$ cat config.mk
export PLATFORM = ihp-sg13g2
export DESIGN_NAME = response_signature_analyzer_flat
export DESIGN_NICKNAME = d
export VERILOG_FILES = /design/src/rtl/response_signature_analyzer_pkg.sv /design/src/rtl/response_signature_analyzer_if.sv /design/src/rtl/response_signature_analyzer_misr.sv /design/src/rtl/response_signature_analyzer.sv /design/src/flat_wrapper.sv
export SDC_FILE = /design/constraint.sdc
export NUM_CORES = 1
export LEC_CHECK = 0
export BUFFER_PORTS_ARGS = -buffer_cell sg13g2_buf_2
export CAP_MARGIN = 0
export CORE_MARGIN = 25
export CORE_UTILIZATION = 25
export CTS_CLUSTER_DIAMETER = 200
export DETAILED_ROUTE_END_ITERATION = 6
export HOLD_SLACK_MARGIN = 0.15
export PLACE_DENSITY_LB_ADDON = 0.05
export SLEW_MARGIN = 20
export SYNTH_ARGS = -nofsm -noshare
export SYNTH_HDL_FRONTEND = slang
export SYNTH_HIERARCHICAL = 1
export SYNTH_SLANG_ARGS = --single-unit
$ cat constraint.sdc
create_clock -name clock -period 2.6 [get_ports clock]
set_input_delay 0.26 -clock clock [delete_from_list [all_inputs] [get_ports clock]]
set_output_delay 0.26 -clock clock [all_outputs]
set_load 0.02 [all_outputs]
$ cat src/rtl/response_signature_analyzer_pkg.sv
// Shared types and defaults for the BIST response compactor.
// Holds the FSM state type, MISR defaults and response word layout.
package bist_pkg;

    typedef enum logic [1:0] {
        IDLE    = 2'd0,
        SETTLE  = 2'd1,
        COMPACT = 2'd2,
        DONE    = 2'd3
    } state_e;

    localparam int          DATA_W_DEF = 7;
    localparam int          SIG_W_DEF  = 32;
    localparam int          CNT_W_DEF  = 16;
    localparam logic [31:0] POLY_DEF   = 32'h04C11DB7;
    localparam logic [31:0] SEED_DEF   = 32'hFFFFFFFF;

    // Response word layout: {count[5:0], result}
    localparam int RESP_COUNT_MSB  = 6;
    localparam int RESP_RESULT_BIT = 0;

endpackage

$ cat src/rtl/response_signature_analyzer_if.sv
// Control/response bundle between the BIST sequencer and the analyzer.
// master drives run control and responses, slave reports status.
interface response_signature_analyzer_if #(
    parameter int DATA_W = 7,
    parameter int SIG_W  = 32,
    parameter int CNT_W  = 16
);
    logic              start;
    logic [CNT_W-1:0]  num_samples;
    logic [3:0]        settle;
    logic [SIG_W-1:0]  golden;
    logic              resp_valid;
    logic [DATA_W-1:0] resp_in;
    logic              busy;
    logic              done;
    logic              pass;
    logic [SIG_W-1:0]  signature;
    logic [CNT_W-1:0]  sample_count;

    modport master (
        output start, num_samples, settle, golden,
        output resp_valid, resp_in,
        input  busy, done, pass, signature, sample_count
    );

    modport slave (
        input  start, num_samples, settle, golden,
        input  resp_valid, resp_in,
        output busy, done, pass, signature, sample_count
    );
endinterface

$ cat src/rtl/response_signature_analyzer_misr.sv
// Multiple-input signature register, reusable at any BIST endpoint.
// Shifts left, folds POLY in when the MSB leaves, xors in the data word.
module misr_core #(
    parameter int               SIG_W = 32,
    parameter logic [SIG_W-1:0] POLY  = 32'h04C11DB7,
    parameter logic [SIG_W-1:0] SEED  = 32'hFFFFFFFF
) (
    input  logic             clock,
    input  logic             reset,
    input  logic             load,
    input  logic             en,
    input  logic [SIG_W-1:0] seed,
    input  logic [SIG_W-1:0] din,
    output logic [SIG_W-1:0] sig
);
    logic [SIG_W-1:0] sig_q;
    logic [SIG_W-1:0] sig_d;

    // Next signature: load wins over compaction
    always_comb begin
        sig_d = sig_q;
        if (load) begin
            sig_d = seed;
        end else if (en) begin
            sig_d = {sig_q[SIG_W-2:0], 1'b0}
                  ^ (sig_q[SIG_W-1] ? POLY : '0)
                  ^ din;
        end
    end

    // Signature register
    always_ff @(posedge clock or negedge reset) begin
        if (!reset) sig_q <= SEED;
        else        sig_q <= sig_d;
    end

    assign sig = sig_q;
endmodule

$ cat src/rtl/response_signature_analyzer.sv
// BIST response compactor: skips settle cycles, folds responses into
// a MISR and compares the final signature with the latched golden value.
module response_signature_analyzer
    import bist_pkg::*;
#(
    parameter int               DATA_W = DATA_W_DEF,
    parameter int               SIG_W  = SIG_W_DEF,
    parameter logic [SIG_W-1:0] POLY   = POLY_DEF,
    parameter logic [SIG_W-1:0] SEED   = SEED_DEF,
    parameter int               CNT_W  = CNT_W_DEF
) (
    input logic                    clock,
    input logic                    reset,
    response_signature_analyzer_if.slave bus
);
    state_e           state_q, state_d;
    logic [3:0]       settle_q, settle_d;
    logic [CNT_W-1:0] num_q, num_d;
    logic [CNT_W-1:0] cnt_q, cnt_d;
    logic [SIG_W-1:0] golden_q, golden_d;
    logic [SIG_W-1:0] sig;
    logic [SIG_W-1:0] din;
    logic             load;
    logic             en;

    assign din = SIG_W'(bus.resp_in);

    // Run sequencing: start, settle countdown, sample absorption
    always_comb begin
        state_d  = state_q;
        settle_d = settle_q;
        num_d    = num_q;
        cnt_d    = cnt_q;
        golden_d = golden_q;
        load     = 1'b0;
        en       = 1'b0;
        unique case (state_q)
            IDLE, DONE: begin
                if (bus.start) begin
                    state_d  = SETTLE;
                    settle_d = bus.settle;
                    num_d    = bus.num_samples;
                    golden_d = bus.golden;
                    cnt_d    = '0;
                    load     = 1'b1;
                end
            end
            SETTLE: begin
                if (settle_q == 4'd0) begin
                    state_d = (num_q == '0) ? DONE : COMPACT;
                end else begin
                    settle_d = settle_q - 4'd1;
                end
            end
            COMPACT: begin
                if (bus.resp_valid) begin
                    en    = 1'b1;
                    cnt_d = cnt_q + 1'b1;
                    if (cnt_d == num_q) state_d = DONE;
                end
            end
            default: state_d = IDLE;
        endcase
    end

    // State and run-parameter registers
    always_ff @(posedge clock or negedge reset) begin
        if (!reset) begin
            state_q  <= IDLE;
            settle_q <= '0;
            num_q    <= '0;
            cnt_q    <= '0;
            golden_q <= '0;
        end else begin
            state_q  <= state_d;
            settle_q <= settle_d;
            num_q    <= num_d;
            cnt_q    <= cnt_d;
            golden_q <= golden_d;
        end
    end

    misr_core #(
        .SIG_W (SIG_W),
        .POLY  (POLY),
        .SEED  (SEED)
    ) u_misr (
        .clock (clock),
        .reset (reset),
        .load  (load),
        .en    (en),
        .seed  (SEED),
        .din   (din),
        .sig   (sig)
    );

    // Status decodes come straight from registers only
    assign bus.busy         = (state_q == SETTLE) || (state_q == COMPACT);
    assign bus.done         = (state_q == DONE);
    assign bus.pass         = (state_q == DONE) && (sig == golden_q);
    assign bus.signature    = sig;
    assign bus.sample_count = cnt_q;
endmodule

$ cat src/flat_wrapper.sv
// flat-port wrapper written by rule: the top's interface ports become plain ports
module response_signature_analyzer_flat import bist_pkg::*;
#(
    parameter int               DATA_W = DATA_W_DEF,
    parameter int               SIG_W  = SIG_W_DEF,
    parameter logic [SIG_W-1:0] POLY   = POLY_DEF,
    parameter logic [SIG_W-1:0] SEED   = SEED_DEF,
    parameter int               CNT_W  = CNT_W_DEF
)
  (clock, reset, bus_start, bus_num_samples, bus_settle, bus_golden, bus_resp_valid, bus_resp_in, bus_busy, bus_done, bus_pass, bus_signature, bus_sample_count);
  response_signature_analyzer_if #(.DATA_W(DATA_W), .SIG_W(SIG_W), .CNT_W(CNT_W)) bus_i ();
  input logic clock;
  input logic reset;
  input wire logic [$bits(bus_i.start)-1:0] bus_start;
  input wire logic [$bits(bus_i.num_samples)-1:0] bus_num_samples;
  input wire logic [$bits(bus_i.settle)-1:0] bus_settle;
  input wire logic [$bits(bus_i.golden)-1:0] bus_golden;
  input wire logic [$bits(bus_i.resp_valid)-1:0] bus_resp_valid;
  input wire logic [$bits(bus_i.resp_in)-1:0] bus_resp_in;
  output wire logic [$bits(bus_i.busy)-1:0] bus_busy;
  output wire logic [$bits(bus_i.done)-1:0] bus_done;
  output wire logic [$bits(bus_i.pass)-1:0] bus_pass;
  output wire logic [$bits(bus_i.signature)-1:0] bus_signature;
  output wire logic [$bits(bus_i.sample_count)-1:0] bus_sample_count;
  assign bus_i.start = bus_start;
  assign bus_i.num_samples = bus_num_samples;
  assign bus_i.settle = bus_settle;
  assign bus_i.golden = bus_golden;
  assign bus_i.resp_valid = bus_resp_valid;
  assign bus_i.resp_in = bus_resp_in;
  assign bus_busy = bus_i.busy;
  assign bus_done = bus_i.done;
  assign bus_pass = bus_i.pass;
  assign bus_signature = bus_i.signature;
  assign bus_sample_count = bus_i.sample_count;
  response_signature_analyzer #(.DATA_W(DATA_W), .SIG_W(SIG_W), .POLY(POLY), .SEED(SEED), .CNT_W(CNT_W)) u_core (.clock(clock), .reset(reset), .bus(bus_i));
endmodule
==> flow_metrics.py <==
metrics = {
    "run_status": {
        "status": "finished, violations left",
        "violations": "max-fanout violations",
    },
    "place": {
        "dp_hpwl_mm": 22.6,
        "gp_congestion": 0.498,
        "placed_area_um2": 12300,
        "io_buffers": 113,
    },
    "routing": {
        "drc_errors": 0,
        "drt_iter0_drc": 200,
        "first_pass_iters": 4,
        "num_vias": 5062,
        "via_per_inst": 5.69,
        "avgRoutedWirePerCell_um": 31.1,
        "final_antenna_net_count": 0,
        "drt_wl_total_mm": 27.6,
    },
    "setup_path": {
        "reg2reg_from": "u_core/state_q[0]",
        "crit_arrival_ns": 1.68,
        "cpMostUsedCell": "nor4_1",
        "max_stage_delay_ns": 0.37,
        "crit_path_cell_trace": "inv_1, xor2_1, nor4_1, nand4_1, nor4_1, buf_2",
        "startpoint_type": "register",
        "worstPathRequired_ns": 2.34,
        "path_class": "register to output port",
        "crit_buf_inv": 2,
        "cp-startpoint": "u_core/u_misr/sig[11]",
        "worstPathMaxFanout": 3,
        "crit_slowest_cell": "nor4_1",
        "cp-end-kind": "output port",
        "critPathTopFamily": "simple AND/OR/NAND/NOR gates",
    },
    "layout": {
        "antenna_cells": 0,
        "seq_area_um2": 5000,
        "finalInstanceArea_um2": 13900,
        "drive_gt1_share_pct": 16.5,
        "multi_input_area_um2": 5160,
        "nets": 945,
        "most-common-layout-cells": "buf_2, dfrbpq_1, mux2_1, inv_1",
        "layout_commonest_cell": "buf_2",
        "syn2layout_area_growth_pct": 27.6,
        "nFillCells": 2779,
    },
    "logic_synthesis": {
        "netlist_instances": 625,
        "ys.flop_type": "dfrbpq_1",
        "synth_warnings": 5,
        "yosysUniqueCellTypes": 36,
        "avgSynthCellArea_um2": 17.4,
        "yosysSeqAreaShare_pct": 45.8,
        "synth_largest_area_cell": "dfrbpq_1",
        "synth_area_leaders": "dfrbpq_1, mux2_1, xnor2_1",
        "synth_top_area_share_pct": 45.8,
        "syn_area_um2": 10900,
        "synth_seq_cells": 102,
    },
    "cts": {
        "clock_sinks": 102,
        "clk_pin_slew_worst_paths_ns": 0.03,
        "clk_latency_ns": 0.30,
        "htree_levels": 4,
        "cts_setup_buffers": 0,
        "root_buffer": "buf_8",
        "cts_buffer_depth": 2,
        "cts_tree": "done",
        "cts_buffers": 17,
    },
    "timing": {
        "finalSetupTns_ns": 0,
        "drv_slew": 0,
        "fmax_mhz": 517,
        "fin_skew_ns": 0.00278,
        "finalHoldViolCount": 0,
        "drv_fanout": 1,
        "slew_headroom_pct": 81.8,
        "min_period_ns": 1.94,
        "worst_pin_slew_ns": 0.455,
        "setup_viol": 0,
        "period_share_pct": 74.4,
        "rsz0062_at_grt": "false",
    },
    "grt": {
        "antenna_found_initial": 0,
        "grtUsageTotal_pct": 5.55,
        "grt_max_degree": 17,
        "grt_pass1_wl_mm": 40.5,
        "grt-ovfl-total": 0,
        "first_global_vias": 5338,
    },
    "floorplanning": {
        "start_util_pct": 25.6,
        "io_pins": 114,
        "rows": 54,
        "dieWidth_um": 259,
        "fp.dieH_um": 259,
        "die-area_um2": 67000,
        "tap_cells": 0,
        "core_area_um2": 42500,
    },
    "pwr": {
        "vdd_drop_max_mv": 4.00,
        "cellLeakagePower_nw": 1870,
        "p_per_area_nw_per_um2": 522,
    },
    "min_path": {
        "min_path_type": "primary input to register",
        "min_from": "bus_golden[0]",
    },
    "flow_run": {
        "cap_violations": 0,
    },
}
==> Yosys cell counts, types with 4 or more instances <==
master / number
inv_1: 50
dfrbpq_1: 102
xnor2_1: 41
nor3_1: 24
nor4_1: 17
or4_1: 15
nor2_2: 12
nand2_1: 19
nor2b_1: 19
nand2b_1: 28
a22oi_1: 4
nor2_1: 22
a21oi_1: 17
nand4_1: 5
buf_8: 5
buf_1: 10
xor2_1: 33
mux2_1: 68
nand3b_1: 4
buf_4: 5
buf_2: 17
o21ai_1: 57
and2_1: 8
nand3_1: 13
and3_1: 12
==> state kept, by name (all words and copies together), names as in the netlist <==
signal                   flops
u_core/u_misr/sig           32
u_core/state_q               2
u_core/bus.sample_count     16
u_core/settle_q              4
u_core/num_q                16
u_core/golden_q             32
==> routing by layer <==
metal   vias to the layer above  track usage (%)  wire (µm)
Metal5                        -                0          0
Metal4                        0                0        474
Metal3                       73             8.93      12400
Metal2                     2304             13.8      14700
Metal1                     2685                -          -
==> per-stage QoR <==
stage	setup WS [ns]	hold WS (ns)	util (%)	std cells	total power [mW]
3_5_place_dp	0.759	0.311	28.9	813	5.87
6_report	0.664	0.173	32.7	890	7.26
4_1_cts	0.532	0.153	32.7	889	7.38
3_3_place_gp	0.805	0.311	28.9	813	5.86
5_1_grt	0.423	0.152	32.7	890	7.72
2_1_floorplan	1.07	0.285	-	680	5.02
==> final cells by class <==
type	count	area share, %
multi-input combinational	433	37.1
inverter	50	1.96
timing repair buffer	221	16.3
clock inverter	10	0.391
sequential	102	35.9
tie	57	2.97
clock buffer	17	5.39
==> power breakdown <==
part           switching [mW]  internal (mW)  total, mW
Clock                   0.502          0.933       1.44
Sequential              0.373           3.05       3.42
Combinational            1.24           1.16       2.39
Total                    2.11           5.14       7.26
==> worst paths after layout <==
path                                    endpoint  slack (ns)  cells past startpoint
setup reg to reg             u_core/golden_q[30]        0.81                      7
max in group asynchronous       u_core/num_q[15]        1.65                      4
hold / removal                u_core/golden_q[0]        0.17                      2
hold reg to reg               u_core/settle_q[3]        0.32                      2
min in group asynchronous  u_core/u_misr/sig[10]        0.25                      1
setup / recovery                        bus_pass        0.66                      6
==> kinds of logic (layout without fill, tap and decap cells) <==
group,after synthesis,after routing,synth area share [%]
AOI/OAI and AO/OA,84,84,7.30
muxes,68,68,11.3
xor gates and xnor gates,74,74,9.85
other,2,57,0.133
and+or+nand+nor,207,207,18.8
buffers and inverters,88,298,6.74
DFF,102,102,45.8
==> repair_timing <==
item	4_1_cts	5_1_grt
gates resized for setup	0	0
setup endpoints to repair	0	0
hold buffers	49	1
endpoints found under the hold margin	49	1
Power figures use the tool's default switching activity.
